<file path="config.mk">
export PLATFORM = asap7
export DESIGN_NAME = serial_subtractor
export DESIGN_NICKNAME = d
export VERILOG_FILES = /design/src/rtl/arith_pkg.sv /design/src/rtl/full_subtractor.sv /design/src/rtl/serial_subtractor.sv
export SDC_FILE = /design/constraint.sdc
export NUM_CORES = 1
export LEC_CHECK = 0
export BUFFER_PORTS_ARGS = -buffer_cell BUFx4_ASAP7_75t_R
export CELL_PAD_IN_SITES_DETAIL_PLACEMENT = 0
export CELL_PAD_IN_SITES_GLOBAL_PLACEMENT = 1
export CORE_ASPECT_RATIO = 1.1
export CORE_UTILIZATION = 50
export CORNER = BC
export CTS_BUF_LIST = BUFx4_ASAP7_75t_R BUFx8_ASAP7_75t_R
export DETAILED_ROUTE_END_ITERATION = 16
export HOLD_SLACK_MARGIN = 10.0
export PLACE_DENSITY = 0.86
export SLEW_MARGIN = 20
export SYNTH_ARGS = -nofsm -noshare
export SYNTH_HDL_FRONTEND = slang
export SYNTH_HIERARCHICAL = 1
export SYNTH_MINIMUM_KEEP_SIZE = 0
export SYNTH_SLANG_ARGS = --single-unit
</file>
<file path="constraint.sdc">
# times in ps, capacitances in fF
create_clock -name CLK -period 300 [get_ports CLK]
set_clock_uncertainty 20 [all_clocks]
set_input_delay 60 -clock CLK [delete_from_list [all_inputs] [get_ports CLK]]
set_output_delay 60 -clock CLK [all_outputs]
set_load 0.5 [all_outputs]
</file>
<file path="src/rtl/arith_pkg.sv">
// Shared constants for the serial arithmetic blocks.
//   ARITH_WIDTH : default operand/result width
//   StIdle/StRun/StDone : FSM state encoding
package arith_pkg;

  localparam int unsigned ARITH_WIDTH = 8;

  localparam logic [1:0] StIdle = 2'd0;
  localparam logic [1:0] StRun  = 2'd1;
  localparam logic [1:0] StDone = 2'd2;

endpackage

</file>
<file path="src/rtl/full_subtractor.sv">
// One-bit full subtractor: d = a - b - bin.
//   i_a, i_b, i_bin : minuend bit, subtrahend bit, borrow in
//   o_d, o_bout     : difference bit, borrow out
module full_subtractor (
  input  logic i_a,
  input  logic i_b,
  input  logic i_bin,
  output logic o_d,
  output logic o_bout
);

  assign o_d    = i_a ^ i_b ^ i_bin;
  assign o_bout = (~i_a & i_b) | (~(i_a ^ i_b) & i_bin);

endmodule

</file>
<file path="src/rtl/serial_subtractor.sv">
// Bit-serial subtractor: computes Diff = A - B - Bin one bit per clock, LSB first.
//   CLK, RST_N       : clock, asynchronous active-low reset
//   Start, Bin, A, B : request and operands, captured together in IDLE
//   Busy             : high while bits are being processed
//   Done             : one-cycle pulse when Diff/Bout/Ovf are updated
//   Diff, Bout, Ovf  : registered difference, borrow out, signed overflow
module serial_subtractor
  import arith_pkg::*;
#(
  parameter int unsigned WIDTH = ARITH_WIDTH
) (
  input  logic             CLK,
  input  logic             RST_N,
  input  logic             Start,
  input  logic             Bin,
  input  logic [WIDTH-1:0] A,
  input  logic [WIDTH-1:0] B,
  output logic             Busy,
  output logic             Done,
  output logic [WIDTH-1:0] Diff,
  output logic             Bout,
  output logic             Ovf
);

  localparam int unsigned CntW = $clog2(WIDTH + 1);
  localparam logic [CntW-1:0] LastStep = CntW'(WIDTH - 1);

  logic [1:0]       r_state;
  logic [WIDTH-1:0] r_a;
  logic [WIDTH-1:0] r_b;
  logic             r_br;
  logic [WIDTH-1:0] r_dsh;
  logic [CntW-1:0]  r_cnt;
  logic [WIDTH-1:0] r_diff;
  logic             r_bout;
  logic             r_ovf;
  logic             r_busy;
  logic             r_done;

  logic w_d;
  logic w_br;

  full_subtractor u_fs (
    .i_a    (r_a[0]),
    .i_b    (r_b[0]),
    .i_bin  (r_br),
    .o_d    (w_d),
    .o_bout (w_br)
  );

  always_ff @(posedge CLK or negedge RST_N) begin
    if (!RST_N) begin
      r_state <= StIdle;
      r_a     <= '0;
      r_b     <= '0;
      r_br    <= 1'b0;
      r_dsh   <= '0;
      r_cnt   <= '0;
      r_diff  <= '0;
      r_bout  <= 1'b0;
      r_ovf   <= 1'b0;
      r_busy  <= 1'b0;
      r_done  <= 1'b0;
    end else begin
      case (r_state)
        StIdle: begin
          if (Start) begin
            r_a     <= A;
            r_b     <= B;
            r_br    <= Bin;
            r_cnt   <= '0;
            r_state <= StRun;
            r_busy  <= 1'b1;
          end
        end
        StRun: begin
          r_a   <= r_a >> 1;
          r_b   <= r_b >> 1;
          r_br  <= w_br;
          // Difference bits enter at the top so bit 0 lands at the LSB after the last step.
          r_dsh <= {w_d, r_dsh[WIDTH-1:1]};
          if (r_cnt == LastStep) begin
            r_cnt   <= '0;
            r_diff  <= {w_d, r_dsh[WIDTH-1:1]};
            r_bout  <= w_br;
            // Shift registers now hold the operand MSBs in bit 0.
            r_ovf   <= (r_a[0] != r_b[0]) && (w_d != r_a[0]);
            r_state <= StDone;
            r_busy  <= 1'b0;
            r_done  <= 1'b1;
          end else begin
            r_cnt <= r_cnt + 1'b1;
          end
        end
        StDone: begin
          r_state <= StIdle;
          r_done  <= 1'b0;
        end
        default: begin
          r_state <= StIdle;
          r_busy  <= 1'b0;
          r_done  <= 1'b0;
          r_cnt   <= '0;
        end
      endcase
    end
  end

  assign Busy = r_busy;
  assign Done = r_done;
  assign Diff = r_diff;
  assign Bout = r_bout;
  assign Ovf  = r_ovf;

endmodule

</file>
<file path="asap7_excerpts/config.mk">
# Some lines of asap7/config.mk
# The design's config.mk overrides what is set with ?=.
export DONT_USE_CELLS          = *x1p*_ASAP7* *xp*_ASAP7*
export DONT_USE_CELLS          += SDF* ICG*
export MIN_ROUTING_LAYER       ?= M2
export MIN_CLK_ROUTING_LAYER   ?= M4
export MAX_ROUTING_LAYER       ?= M7
</file>
<file path="asap7_excerpts/tech.lef">
# Some lines of asap7/lef/asap7_tech_1x_201209.lef
LAYER M2
  TYPE ROUTING ;
  DIRECTION HORIZONTAL ;
  WIDTH 0.018 ;
  PITCH 0.045 0.036 ;
END M2
LAYER M3
  TYPE ROUTING ;
  DIRECTION VERTICAL ;
  PITCH 0.036 ;
  WIDTH 0.018 ;
END M3
LAYER M4
  TYPE ROUTING ;
  DIRECTION HORIZONTAL ;
  PITCH 0.048 ;
  WIDTH 0.024 ;
END M4
LAYER M5
  TYPE ROUTING ;
  DIRECTION VERTICAL ;
  PITCH 0.048 ;
  WIDTH 0.024 ;
END M5
LAYER M6
  TYPE ROUTING ;
  DIRECTION HORIZONTAL ;
  PITCH 0.064 ;
  WIDTH 0.032 ;
END M6
LAYER M7
  TYPE ROUTING ;
  DIRECTION VERTICAL ;
  PITCH 0.064 ;
  WIDTH 0.032 ;
  TYPE ROUTING ;
  DIRECTION VERTICAL ;
END M7
# Some lines of asap7/lef/asap7sc7p5t_28_R_1x_220121a.lef
SITE asap7sc7p5t
  CLASS CORE ;
  SIZE 0.054 BY 0.270 ;
END asap7sc7p5t
</file>
<file path="asap7_excerpts/setRC.tcl">
# Some lines of asap7/setRC.tcl
# Resistance in kohm and capacitance in fF, per um of wire. Final timing uses extracted values instead.
set_layer_rc -layer M2 -resistance 4.62311E-02 -capacitance 1.84542E-01
set_layer_rc -layer M3 -resistance 3.63251E-02 -capacitance 1.53955E-01
set_layer_rc -layer M4 -resistance 2.03083E-02 -capacitance 1.89434E-01
set_layer_rc -layer M5 -resistance 1.93005E-02 -capacitance 1.71593E-01
set_layer_rc -layer M6 -resistance 1.18619E-02 -capacitance 1.76146E-01
set_layer_rc -layer M7 -resistance 1.25311E-02 -capacitance 1.47030E-01
set_wire_rc -signal -resistance 3.23151E-02 -capacitance 1.73323E-01
set_wire_rc -clock -resistance 5.13971E-02 -capacitance 1.44549E-01
</file>
<file path="asap7_excerpts/cells.lib">
/* Excerpt of the cell library that the flow read, with its values unchanged. Cells: for some kinds
   of gate, the type with the most instances after synthesis (run 1). It also covers part of the
   worst setup path after synthesis (run 1). Delay tables are given for some arcs of that path, cut
   to the rows and columns near its slews and loads. Of an arc's conditions, only those that set its
   delay on the path are kept. Units and nominal conditions, the same in each file, are given once.
   Everything else is left out. */
/* asap7/lib/NLDM/asap7sc7p5t_AO_RVT_FF_nldm_211120.lib.gz */
library (asap7sc7p5t_AO_RVT_FF_nldm_211120) {
  delay_model : table_lookup;
  capacitive_load_unit (1,ff);
  leakage_power_unit : "1pW";
  time_unit : "1ps";
  voltage_unit : "1V";
  nom_temperature : 0;
  nom_voltage : 0.77;
  operating_conditions (PVT_0P77V_0C) {
    process : 1;
    temperature : 0;
    voltage : 0.77;
  }
  lu_table_template (delay_template_7x7_x1) {
    variable_1 : input_net_transition;
    variable_2 : total_output_net_capacitance;
  }
  cell (AOI21x1_ASAP7_75t_R) {
    area : 0.11664;
    leakage_power () {
      value : 80.7926;
    }
    pin (Y) {
      direction : output;
      function : "(!A1 * !B) + (!A2 * !B)";
      timing () {
        related_pin : "B";
        timing_sense : negative_unate;
        timing_type : combinational;
        when : "(A1 * !A2)";
        cell_rise (delay_template_7x7_x1) {
          index_1 ("5, 10, 20");
          index_2 ("0.36, 0.72, 1.44");
          values ( \
            "6.58224, 7.57425, 9.47029", \
            "8.05003, 9.04459, 10.9626", \
            "10.1169, 11.4443, 13.8547" \
          );
        }
      }
    }
    pin (A1) {
      direction : input;
      capacitance : 1.23979;
    }
    pin (A2) {
      direction : input;
      capacitance : 1.08977;
    }
    pin (B) {
      direction : input;
      capacitance : 1.24162;
    }
  }
}
/* asap7/lib/NLDM/asap7sc7p5t_INVBUF_RVT_FF_nldm_220122.lib.gz */
library (asap7sc7p5t_INVBUF_RVT_FF_nldm_211120) {
  lu_table_template (delay_template_7x7_x1) {
    variable_1 : input_net_transition;
    variable_2 : total_output_net_capacitance;
  }
  cell (INVx1_ASAP7_75t_R) {
    area : 0.04374;
    leakage_power () {
      value : 32.6162;
    }
    pin (Y) {
      direction : output;
      function : "!A";
    }
    pin (A) {
      direction : input;
      capacitance : 0.683716;
    }
  }
  cell (INVx3_ASAP7_75t_R) {
    area : 0.0729;
    pin (Y) {
      direction : output;
      function : "!A";
      timing () {
        related_pin : "A";
        timing_sense : negative_unate;
        timing_type : combinational;
        cell_fall (delay_template_7x7_x1) {
          index_1 ("20, 40");
          index_2 ("1.44, 2.88");
          values ( \
            "6.05869, 8.23703", \
            "7.5174, 10.3766" \
          );
        }
      }
    }
    pin (A) {
      direction : input;
      capacitance : 1.95945;
    }
  }
}
/* asap7/lib/NLDM/asap7sc7p5t_OA_RVT_FF_nldm_211120.lib.gz */
library (asap7sc7p5t_OA_RVT_FF_nldm_211120) {
  lu_table_template (delay_template_7x7_x1) {
    variable_1 : input_net_transition;
    variable_2 : total_output_net_capacitance;
  }
  cell (OA211x2_ASAP7_75t_R) {
    area : 0.11664;
    pin (Y) {
      direction : output;
      function : "(A1 * B * C) + (A2 * B * C)";
      timing () {
        related_pin : "B";
        timing_sense : positive_unate;
        timing_type : combinational;
        when : "(A1 * A2 * C)";
        cell_fall (delay_template_7x7_x1) {
          index_1 ("5, 10");
          index_2 ("1.44, 2.88");
          values ( \
            "25.5709, 28.4498", \
            "27.1545, 30.0301" \
          );
        }
      }
    }
    pin (A1) {
      direction : input;
      capacitance : 0.541166;
    }
    pin (A2) {
      direction : input;
      capacitance : 0.570419;
    }
    pin (B) {
      direction : input;
      capacitance : 0.437017;
    }
    pin (C) {
      direction : input;
      capacitance : 0.447261;
    }
  }
}
/* asap7/lib/NLDM/asap7sc7p5t_SIMPLE_RVT_FF_nldm_211120.lib.gz */
library (asap7sc7p5t_SIMPLE_RVT_FF_nldm_250407) {
  lu_table_template (delay_template_7x7) {
    variable_1 : input_net_transition;
    variable_2 : total_output_net_capacitance;
  }
  cell (FAx1_ASAP7_75t_R) {
    area : 0.20412;
    pin (CON) {
      direction : output;
      function : "(!A * !B) + (!A * !CI) + (!B * !CI)";
    }
    pin (SN) {
      direction : output;
      function : "(A * B * !CI) + (A * !B * CI) + (!A * B * CI) + (!A * !B * !CI)";
      timing () {
        related_pin : "A";
        timing_sense : positive_unate;
        timing_type : combinational;
        when : "(B * !CI)";
        cell_fall (delay_template_7x7) {
          index_1 ("5, 10, 20");
          index_2 ("2.88, 5.76");
          values ( \
            "53.8866, 89.5446", \
            "55.275, 90.941", \
            "57.7367, 93.4378" \
          );
        }
      }
    }
    pin (A) {
      direction : input;
      capacitance : 2.04328;
    }
    pin (B) {
      direction : input;
      capacitance : 2.24198;
    }
    pin (CI) {
      direction : input;
      capacitance : 1.65129;
    }
  }
  cell (OR3x1_ASAP7_75t_R) {
    area : 0.08748;
    pin (Y) {
      direction : output;
      function : "(A) + (B) + (C)";
      timing () {
        related_pin : "C";
        timing_sense : positive_unate;
        timing_type : combinational;
        cell_fall (delay_template_7x7) {
          index_1 ("40, 80");
          index_2 ("0.72, 1.44");
          values ( \
            "24.8863, 27.5249", \
            "28.8688, 31.6153" \
          );
        }
      }
    }
    pin (A) {
      direction : input;
      capacitance : 0.653695;
    }
    pin (B) {
      direction : input;
      capacitance : 0.613187;
    }
    pin (C) {
      direction : input;
      capacitance : 0.646268;
    }
  }
}
/* asap7/lib/NLDM/asap7sc7p5t_SEQ_RVT_FF_nldm_220123.lib */
library (asap7sc7p5t_SEQ_RVT_FF_nldm_220123) {
  lu_table_template (delay_template_7x7) {
    variable_1 : input_net_transition;
    variable_2 : total_output_net_capacitance;
  }
  cell (DFFASRHQNx1_ASAP7_75t_R) {
    area : 0.37908;
    leakage_power () {
      value : 190.671;
    }
    pin (QN) {
      direction : output;
      function : "IQN";
      timing () {
        related_pin : "CLK";
        timing_sense : non_unate;
        timing_type : rising_edge;
        cell_fall (delay_template_7x7) {
          index_1 ("5, 10, 20");
          index_2 ("0.72, 1.44, 2.88, 5.76");
          values ( \
            "36.5224, 40.4407, 46.7566, 56.3899", \
            "38.0546, 41.9779, 48.2945, 57.9249", \
            "40.8568, 44.7739, 51.0991, 60.73" \
          );
        }
      }
    }
    pin (CLK) {
      direction : input;
      capacitance : 0.503152;
    }
    pin (D) {
      direction : input;
      capacitance : 0.623429;
    }
    pin (RESETN) {
      direction : input;
      capacitance : 0.802909;
    }
    pin (SETN) {
      direction : input;
      capacitance : 1.16446;
    }
    ff (IQN,IQNN) {
      clear : "!SETN";
      clocked_on : "CLK";
      next_state : "!D";
      preset : "!RESETN";
    }
  }
}
</file>
---- Use of the excerpt's cells after synthesis (run 1) ----
cells by type
  cell type                      number  area (µm²)
  DFFASRHQNx1                    42      15.921
  INVx1                          34      1.487
  AOI21x1                        21      2.449
  OR3x1                          16      1.400
  OA211x2                        15      1.750
  INVx3                          2       0.146
  FAx1                           1       0.204
  types not in the excerpt (23)  69      7.013
  all cells                      200     30.370

---- Worst setup path after synthesis (run 1), arc by arc ----
No wires, ideal clock.
launch
  kind .................................... register to register
  clock arrival at the launching flip-flop .. 0.0 ps
arcs
  cell type    pins       edge in and out  input transition (ps)  output load (fF)  cell delay (ps)
  DFFASRHQNx1  CLK -> QN  rise -> fall     0.0                    2.54              43.7
  INVx1        A -> Y     fall -> rise     25.0                   2.50              16.1
  INVx3        A -> Y     rise -> fall     20.6                   2.04              7.0
  FAx1         A -> SN    fall -> fall     8.3                    2.89              55.0
  OR3x1        C -> Y     fall -> fall     47.2                   0.43              24.5
  OA211x2      B -> Y     fall -> fall     7.8                    1.24              26.0
  AOI21x1      B -> Y     fall -> rise     10.8                   0.62              9.0
at the end point
  arrival time ............................ 181.3 ps
  required time ........................... 264.9 ps
  path slack .............................. 83.6 ps

==> impl_summary.txt, run 1 <==
----------------------------------------------------
[Synthesis]
  Top cells by count, synth ... DFFASRHQNx1 (42), INVx1 (34), AOI21x1 (21)
  Post-Synthesis Cells ... 200
  Leading cell types by total area after synthesis ... DFFASRHQNx1 (52%), AOI21x1 (8.1%), OA211x2 (5.8%)
  Most common cell in the synthesized netlist ... DFFASRHQNx1
  Netlist cell types ... 30
  Cell Area, Synth ... slightly above 30 sq um
  Total number of yosys warnings ... 33
  Async set or reset register ratio after synthesis ... 1.000
  Synthesis-stage register bit count ... 42
  Register area share after synthesis ... 0.5242
  Fraction of synthesized cell area taken by the top area cell type ... 0.5242
  Library cell with the largest summed area after synthesis ... DFFASRHQNx1
  Mean Syn Cell Area ... 0.1519 sq um
  Leading register cell type out of synthesis ... DFFASRHQNx1

[Final layout]
  Net total in the final layout ... about 290
  Sequential cell area in the final layout ... 15.92 sq um
  Area of the multi-input gates ... about 11 sq um
  Area growth from synthesis to layout ... 20.88%
  Final std cells w/o fill ... roughly 330
  Post-route standard cell area excluding fillers ... roughly 37 sq um
  Diodes inserted ... 0
  Fraction of layout instances using a drive strength above 1 ... 0.2952
  Count of filler cells inserted in the layout ... 344

[Timing]
  Setup Total Neg Slack ... 0 ps
  Post-route worst setup slack ... ~72 ps
  Final period utilization ... 0.7612
  Total count of hold-check failures in the final report ... 0
  Slew at the pin closest to its max-slew limit ... 122.4 ps
  Final Critical Period ... ~230 ps
  Timing-limited maximum frequency ... around 4400 MHz
  Rel. slew slack ... 0.6175
  Setup repair after global routing missed its margin ... no
  Final-report max-slew violation count ... 0
  Final Setup Violations ... 0

[Floorplan]
  Number of rows in the core area ... 29
  Standard cell core area ... between 50 and 60 sq um
  Die area ... 95.93 sq um
  DIE HEIGHT ... 10.17 microns
  Initial cell density of the core ... 0.5243
  Die boundary width ... around 9.4 microns
  Io pins ... 32

[Clocking]
  Number of buffers inserted by post-CTS setup repair ... 0
  Insertion delay of the later-clocked pin in the worst-skew pair ... ~42 ps
  H-tree lvl count ... 2
  Total clock sinks ... 42
  Clock tree from TritonCTS ... built
  Root buffer cell ... BUFx4
  Clock-pin slew of the registers on the worst-case setup and hold paths ... 20 ps
  Number of buffers added by the clock tree synthesis step ... 5
  Buffer depth of the longest clock path ... 2

[Critical path]
  Critical path origin ... r_a[0]
  Crit path max-delay cell type ... FAx1
  Maximum fanout along the worst path ... 4
  Capture point of the worst path ... Ovf
  Critical path arrival ... 240 ps
  Endpoint required time on the critical path ... slightly above 300 ps
  Reg2Reg Capture Point ... Ovf
  Worst path buffer plus inverter count ... 2
  Type of element capturing the critical path ... flip-flop
  Number of logic stages on the critical path including buffering ... 6
  Worst-case register-to-register setup slack ... 72 ps
  Longest individual stage delay on the worst path ... around 60 ps
  List of cells traversed by the critical path ... INVx1, INVx3, FAx1, OR3x1, OA211x2, AOI21x1
  Startpoint of the most critical register-to-register path ... r_a[0]
  Category of the worst setup path launch point ... flip-flop
  Cell family contributing the most delay on the critical path ... adder cells
  Depth of the worst register-to-register path ... 6
  Crit Path Category ... flip-flop to flip-flop

[Power]
  Post-layout total power ... between 1000 and 1500 uW
  Leak ... around 0.016 uW
  Power density over the cells ... 29,020 mW/mm^2
  Largest vdd supply drop ... roughly 4.8 mV

[Placement]
  Worst-case setup slack after placement ... about 73 ps
  Global placer's final weighted congestion ... around 0.51
  Detail Placement HPWL ... 331.8 microns
  Placed instance count ... 320
  Area after detailed placement ... ~36 sq um
  Buffers on Ports ... 31

[Route]
  Vias/cell ... between 5 and 6
  Iter 0 DRT Violations ... 43
  Total number of vias ... between 1,500 and 2,000
  Wirelength, routed ... around 470 microns
  Wire length per cell after detailed routing ... ~1.4 microns
  Remaining antenna violation count after routing ... 0
  Remaining design rule violation count ... 0
  Drt pass-1 iters ... 3

[GRT]
  Global-route total usage across every layer ... 0.06512
  Via count of the first global-routing pass ... around 1,800
  First-pass GRT wire length ... ~800 microns
  Maximum number of pins on one net before global-route repair ... 43
  Congestion Overflow GR ... 0

[Outcome]
  Run status ... completed

[Min path]
  Class of the most critical hold timing path ... primary input to flip-flop
  Start point of the worst hold path ... A[7]

[Flow run]
  Max Cap Viol ... 0

----------------------------------------------------
-- layout by cell type (no fill, tap or decap), drive strengths merged, types with 2 or more instances in the layout --
master	count
AND2	4
AND3	9
AO21	8
AO22	3
AOI21	21
BUF	39
DFFASRHQN	42
INV	42
NAND2	10
NOR2	2
OA21	9
OA211	15
OAI21	2
OR3	17
TIEHI	42
-- kinds of logic after synthesis --
group | share of synthesized area
other cells | 0.001440
fa+ha+maj | 0.006721
buf+inv | 0.1056
flops | 0.5242
simple gates | 0.1306
compound gates | 0.2261
xor+xnor | 0.005281
-- area by class of cell --
class / instances / share of cell area
well taps: 58 / 0.04607
flip-flops and latches: 42 / 0.4337
multi-input cells: 106 / 0.3050
repair buffers: 34 / 0.09293
clock buffers: 5 / 0.01390
tie cells: 42 / 0.05004
inverters: 39 / 0.05163
clock inverters: 3 / 0.006751
-- flip-flops by register name, summed over array words and instances (netlist names) --
name	flops
r_state	2
r_b	8
Done	1
r_br	1
Bout	1
r_cnt	4
Busy	1
Diff	8
r_a	8
r_dsh	7
Ovf	1
-- through the flow --
step                  util  hold slack [ps]
finish              0.6338            12.47
floorplan                -            17.21
detailed placement  0.6194            18.51
global route        0.6338            10.65
CTS                 0.6325            10.08
global placement    0.6194            18.29
-- layer usage --
layer / routed length, microns / GRT usage / vias to the layer above
M7: 0 / 0 / -
M6: 0 / 0 / 0
M5: 19 / 0.02466 / 0
M4: 46 / 0.02668 / 24
M3: 220 / 0.1187 / 102
M2: 182 / 0.1510 / 1059
M1: - / - / 754
-- where the power goes --
group | internal, uW | switching [uW] | total (uW) | leakage [uW]
Combinational | 269 | 238 | 507 | 0.0110
Sequential | 356 | 81.7 | 437 | 0.00493
Clock | 46.4 | 75.1 | 122 | 0.000560
Total | 671 | 395 | 1070 | 0.0165
-- how the worst min path moves through the flow --
stage | to | slack, ps | cells past startpoint
6_report | r_a[7] | 12 | 2
5_1_grt | r_b[7] | 11 | 2
4_1_cts | Done | 10 | 1
3_5_place_dp | r_a[5] | 19 | 1
3_3_place_gp | r_a[5] | 18 | 1
2_1_floorplan | r_a[4] | 17 | 1
-- timing repair --
action                                 4_1_cts  5_1_grt
resized for setup                            0        0
endpoints found under the hold margin        0        2
hold buffers                                 0        1
(Power assumes the default switching activity.)
==> run 2: changes to the inputs <==
Settings changed: CORE_UTILIZATION 50 to 48, PLACE_DENSITY 0.86 to 0.83.
Clock period 300 ps to 230 ps, I/O delays scaled along.
==> impl_summary.txt, run 2 (synthesis results as in run 1) <==
----------------------------------------------------
[Outcome]
  Run status ... completed

[GRT]
  Global-route total usage across every layer ... 0.06621 (+0.001099)
  Via count of the first global-routing pass ... 1,926 (+5.1%)
  First-pass GRT wire length ... 855 microns (+7.4%)
  Maximum number of pins on one net before global-route repair ... 23 (-47%)
  Congestion Overflow GR ... 0 (unchanged)

[Clocking]
  Insertion delay of the later-clocked pin in the worst-skew pair ... 42 ps (about the same)
  Clock tree from TritonCTS ... built
  Buffer depth of the longest clock path ... 2 (unchanged)
  Root buffer cell ... BUFx4
  H-tree lvl count ... 2 (unchanged)
  Clock-pin slew of the registers on the worst-case setup and hold paths ... 19 ps (about the same)
  Post-cts resize count ... 0 (unchanged)
  Total clock sinks ... 42 (unchanged)
  Number of buffers added by the clock tree synthesis step ... 5 (unchanged)

[Timing]
  Total count of hold-check failures in the final report ... 0 (unchanged)
  Final Setup Violations ... 0 (unchanged)
  Setup repair after global routing missed its margin ... no
  Setup Total Neg Slack ... 0 ps (unchanged)
  Final period utilization ... 0.9476 (+0.1864)
  Final Critical Period ... 217.9 ps (-10.41 ps)
  Rel. slew slack ... 0.7651 (+0.1476)
  Timing-limited maximum frequency ... 4588 MHz (+4.8%)
  Slew at the pin closest to its max-slew limit ... 75.17 ps (-47.24 ps)
  Final-report max-slew violation count ... 0 (unchanged)

[Route]
  Vias/cell ... 5.789 (-1.8%)
  Iter 0 DRT Violations ... 70 (+63%)
  Drt pass-1 iters ... 4 (+1)
  Total number of vias ... 1,974 (+1.8%)
  Wirelength, routed ... 491 microns (+4.7%)
  Remaining design rule violation count ... 0 (unchanged)
  Wire length per cell after detailed routing ... 1.440 microns (+1.0%)
  Remaining antenna violation count after routing ... 0 (unchanged)

[Power]
  Power density over the cells ... 37,990 mW/mm^2 (+31%)
  Post-layout total power ... 1428 uW (+34%)
  Leak ... 0.01716 uW (+4.1%)
  Largest vdd supply drop ... 7.912 mV (+64%)

[Critical path]
  Reg2Reg Capture Point ... Ovf
  Crit path max-delay cell type ... DFFASRHQNx1
  Worst-case register-to-register setup slack ... 12 ps (-60 ps)
  Number of logic stages on the critical path including buffering ... 7 (+1)
  Endpoint required time on the critical path ... 240 ps (-71 ps)
  Category of the worst setup path launch point ... flip-flop
  Startpoint of the most critical register-to-register path ... r_a[0]
  Maximum fanout along the worst path ... 4 (unchanged)
  Depth of the worst register-to-register path ... 7 (+1)
  Cell family contributing the most delay on the critical path ... flip-flops
  Worst path buffer plus inverter count ... 3 (+1)
  Critical path arrival ... 228 ps (-12 ps)
  Type of element capturing the critical path ... flip-flop
  Crit Path Category ... flip-flop to flip-flop
  Longest individual stage delay on the worst path ... 50 ps (-10 ps)
  List of cells traversed by the critical path ... INVx1, INVx3, FAx1, BUFx3, OR3x1, OA211x2, AOI21x1

[Floorplan]
  Die area ... 99.12 sq um (+3.3%)
  Die boundary width ... 9.584 microns (+1.6%)
  DIE HEIGHT ... 10.34 microns (+1.7%)
  Io pins ... 32 (unchanged)
  Standard cell core area ... 60.80 sq um (+5.0%)
  Number of rows in the core area ... 30 (+3.4%)
  Initial cell density of the core ... 0.4995 (-0.02477)

[Final layout]
  Layout Utilization ... 0.6185 (-0.01531)
  Net total in the final layout ... 301 (+3.4%)
  Area growth from synthesis to layout ... 23.81%
  Leading cell types in the layout, fill and taps excluded ... DFFASRHQNx1 (42), TIEHIx1 (42), BUFx4 (37), INVx1 (34), AOI21x1 (21)
  Sequential cell area in the final layout ... 15.92 sq um (unchanged)
  Count of filler cells inserted in the layout ... 344 (unchanged)
  Area of the multi-input gates ... 11.20 sq um (unchanged)
  Fraction of layout instances using a drive strength above 1 ... 0.3203 (+0.02508)
  Post-route standard cell area excluding fillers ... 37.60 sq um (+2.4%)
  Final std cells w/o fill ... 341 (+3.6%)
  Diodes inserted ... 0 (unchanged)

[Flow run]
  Max Cap Viol ... 0 (unchanged)

[Min path]
  Class of the most critical hold timing path ... primary input to asynchronous set/reset pin

[Placement]
  Detail Placement HPWL ... 342.3 microns (+3.2%)
  Global placer's final weighted congestion ... 0.5126 (+0.61%)
  Placed instance count ... 327 (+2.2%)
  Buffers on Ports ... 31 (unchanged)
  Area after detailed placement ... 36.38 sq um (+1.4%)

----------------------------------------------------
-- run 2: cell count changes in the layout (fill, tap and decap cells not counted) --
cell   previous run  this run
BUFx2             1         5
BUFx3             2         8
BUFx4            36        37
INVx2             1         2
INVx3             4         2
-- run 2: final cells by class --
type	instances	area share
well taps	60	0.04653
flip-flops and latches	42	0.4234
clock buffers	6	0.01629
repair buffers	44	0.1124
multi-input cells	106	0.2978
inverters	39	0.05041
tie cells	42	0.04886
clock inverters	2	0.004265
-- run 2: worst max-delay path by stage --
stage / slack [ps] / to / from
2_1_floorplan: 14 / Ovf / r_a[0]
3_3_place_gp: 8 / Ovf / r_a[0]
3_5_place_dp: 2 / Ovf / r_a[0]
4_1_cts: 0.4 / Ovf / r_b[0]
5_1_grt: 7 / Ovf / r_a[0]
6_report: 12 / Ovf / r_a[0]
-- run 2: report_power, final --
group / internal (uW) / total [uW] / switching (uW)
clock network: 67.5 / 160 / 92.8
logic: 379 / 707 / 328
registers: 464 / 561 / 96.8
total: 911 / 1430 / 518
-- run 2: repair_timing --
action,4_1_cts,5_1_grt
setup buffers,0,1
pin swaps,1,1
hold buffers,5,0
setup endpoints to repair,1,1
endpoints found under the hold margin,44,0
-- run 2: per-stage QoR --
step                      setup slack [ps]  hold slack (ps)
after floorplan                      13.58            9.097
final                                12.06            10.83
after global routing                 6.717            10.23
after detailed placement             1.895            18.68
after global placement               7.993            18.72
after CTS                           0.3779            10.52
-- run 2: layer usage --
metal	share of wire	vias up	wire length, microns	track usage
M1	-	774	-	-
M2	0.39	1101	193	0.1491
M3	0.49	79	241	0.1278
M4	0.081	20	40	0.02849
M5	0.035	0	17	0.02100
M6	0	0	0	0
M7	0	-	0	0
-- run 2: worst min-delay path: stages --
cell and delay (ps):
BUFx2 10, BUFx2 11, BUFx4 26
==> run 3: changes to the inputs <==
Settings changed: SETUP_SLACK_MARGIN set to 20.0.
==> impl_summary.txt, run 3 (synthesis results as in run 1) <==
----------------------------------------------------
[Final layout]
  Area growth from synthesis to layout ... 24.63%
  Layout Utilization ... 0.6225 (+0.004077)
  Post-route standard cell area excluding fillers ... 37.85 sq um (+0.66%)
  Net total in the final layout ... 304 (+1.0%)
  Leading cell types in the layout, fill and taps excluded ... DFFASRHQNx1 (42), TIEHIx1 (42), BUFx4 (36), INVx1 (32), AOI21x1 (21)
  Count of filler cells inserted in the layout ... 345 (+0.29%)
  Fraction of layout instances using a drive strength above 1 ... 0.3345 (+0.01422)
  Diodes inserted ... 0 (unchanged)

[Placement]
  Detail Placement HPWL ... 351.5 microns (+2.7%)
  Area after detailed placement ... 36.49 sq um (+0.32%)
  Global placer's final weighted congestion ... 0.5053 (-1.4%)
  Buffers on Ports ... 31 (unchanged)
  Worst-case setup slack after placement ... 8.988 ps (+7.094 ps)

[Route]
  Vias/cell ... 5.855 (+1.1%)
  Total number of vias ... 2,014 (+2.0%)
  Remaining design rule violation count ... 0 (unchanged)
  Wirelength, routed ... 499 microns (+1.6%)
  Wire length per cell after detailed routing ... 1.451 microns (+0.74%)
  Drt pass-1 iters ... 6 (+2)
  Remaining antenna violation count after routing ... 0 (unchanged)
  Iter 0 DRT Violations ... 44 (-37%)

[Critical path]
  Maximum fanout along the worst path ... 19 (+15)
  Type of element capturing the critical path ... flip-flop
  Endpoint required time on the critical path ... 239 ps (about the same)
  Category of the worst setup path launch point ... flip-flop
  Worst-case register-to-register setup slack ... 27 ps (+15 ps)
  Critical path arrival ... 212 ps (-16 ps)
  Crit Path Category ... flip-flop to flip-flop

[Floorplan]
  DIE HEIGHT ... 10.34 microns (unchanged)
  Initial cell density of the core ... 0.4995 (unchanged)
  Number of rows in the core area ... 30 (unchanged)
  Die area ... 99.12 sq um (unchanged)
  Io pins ... 32 (unchanged)
  Standard cell core area ... 60.80 sq um (unchanged)
  Die boundary width ... 9.584 microns (unchanged)

[GRT]
  Layer with the highest usage after global routing ... M2
  Maximum number of pins on one net before global-route repair ... 37 (+61%)
  First-pass GRT wire length ... 852 microns (-0.35%)
  Via count of the first global-routing pass ... 1,876 (-2.6%)
  Global-route track usage on M2 ... 0.1526 (+0.003516)
  M4 routing resource usage after global routing ... 0.02849 (unchanged)
  Congestion Overflow GR ... 0 (unchanged)
  M3 track demand over resource in global routing ... 0.1278 (unchanged)
  Global-route total usage across every layer ... 0.06741 (+0.001196)

[Clocking]
  Insertion delay of the later-clocked pin in the worst-skew pair ... 43 ps (about the same)
  Clock-pin slew of the registers on the worst-case setup and hold paths ... 19 ps (about the same)
  Root buffer cell ... BUFx4
  Buffer depth of the longest clock path ... 2 (unchanged)
  H-tree lvl count ... 2 (unchanged)
  Clock tree from TritonCTS ... built
  Total clock sinks ... 42 (unchanged)
  Number of buffers added by the clock tree synthesis step ... 5 (unchanged)

[Timing]
  Rel. slew slack ... 0.6286 (-0.1365)
  Total count of hold-check failures in the final report ... 0 (unchanged)
  Final Setup Violations ... 0 (unchanged)
  Post-route worst setup slack ... 27.17 ps (+15.12 ps)
  Final-report max-slew violation count ... 0 (unchanged)
  Timing-limited maximum frequency ... 4930 MHz (+7.5%)
  Final Critical Period ... 202.8 ps (-15.12 ps)
  Final period utilization ... 0.8819 (-0.06572)
  Slew at the pin closest to its max-slew limit ... 118.8 ps (+43.68 ps)
  Setup repair after global routing missed its margin ... no
  Setup Total Neg Slack ... 0 ps (unchanged)

[Min path]
  Class of the most critical hold timing path ... primary input to flip-flop

[Power]
  Largest vdd supply drop ... 7.296 mV (-7.8%)
  Leak ... 0.01735 uW (+1.1%)
  Power density over the cells ... 37,850 mW/mm^2 (-0.36%)

[Outcome]
  Run status ... completed

[Flow run]
  Max Cap Viol ... 0 (unchanged)

----------------------------------------------------
run 3: cell types whose count changed in the layout (fill, tap and decap cells not counted), sizes merged:
cell | before | now
BUF | 50 | 52
INV | 41 | 42
run 3: layout make-up:
cell class | count | area (sq um) | share of cell area
Timing Repair Buffer | 47 | 4.461 | 0.1179
Inverter | 39 | 1.925 | 0.05085
Tap cell | 60 | 1.750 | 0.04622
Tie cell | 42 | 1.837 | 0.04854
Clock inverter | 3 | 0.2479 | 0.006549
Multi-Input combinational cell | 106 | 11.20 | 0.2958
Sequential cell | 42 | 15.92 | 0.4206
Clock buffer | 5 | 0.5103 | 0.01348
run 3: critical path, stage by stage, from the launching register on:
cell         delay (ps)
DFFASRHQNx1          56
OR3x1                29
OR3x2                34
INVx5                18
AND2x2               19
AO21x1               11
run 3: metrics by stage:
stage / power [uW] / std cells / hold slack [ps]
floorplan: 1152 / 241 / 9.097
global placement: 1261 / 328 / 18.55
detailed placement: 1269 / 328 / 18.89
CTS: 1440 / 344 / 10.17
global route: 1486 / 344 / 10.09
finish: 1433 / 344 / 10.31
run 3: power breakdown:
group,switching [uW],leakage [uW],internal (uW),total [uW]
Clock,97.6,0.000560,60.6,158
Sequential,97.9,0.00493,464,562
Combinational,329,0.0119,383,713
Total,525,0.0173,908,1430
run 3: routing by layer:
metal  routed length, microns  vias to the layer above  share of wire
M1                          -                      780              -
M2                        183                     1104           0.37
M3                        246                      112           0.49
M4                         50                       18           0.10
M5                         18                        0          0.036
M6                          0                        0              0
M7                          0                        -              0
run 3: worst paths after layout:
path                           from        to  cells past startpoint
setup reg to reg           r_cnt[2]   Diff[7]                      5
min in group asynchronous     RST_N   Diff[6]                      4
hold reg to reg              r_a[6]    r_a[6]                      1
max in group asynchronous     RST_N  r_dsh[5]                      5
setup / recovery           r_cnt[2]   Diff[7]                      5
hold / removal                 B[7]    r_b[7]                      3
run 3: timing repair:
item	4_1_cts	5_1_grt
hold buffers	7	0
setup buffers	1	0
setup endpoints to repair	1	0
resized for setup	0	0
hold endpoints to repair	44	0
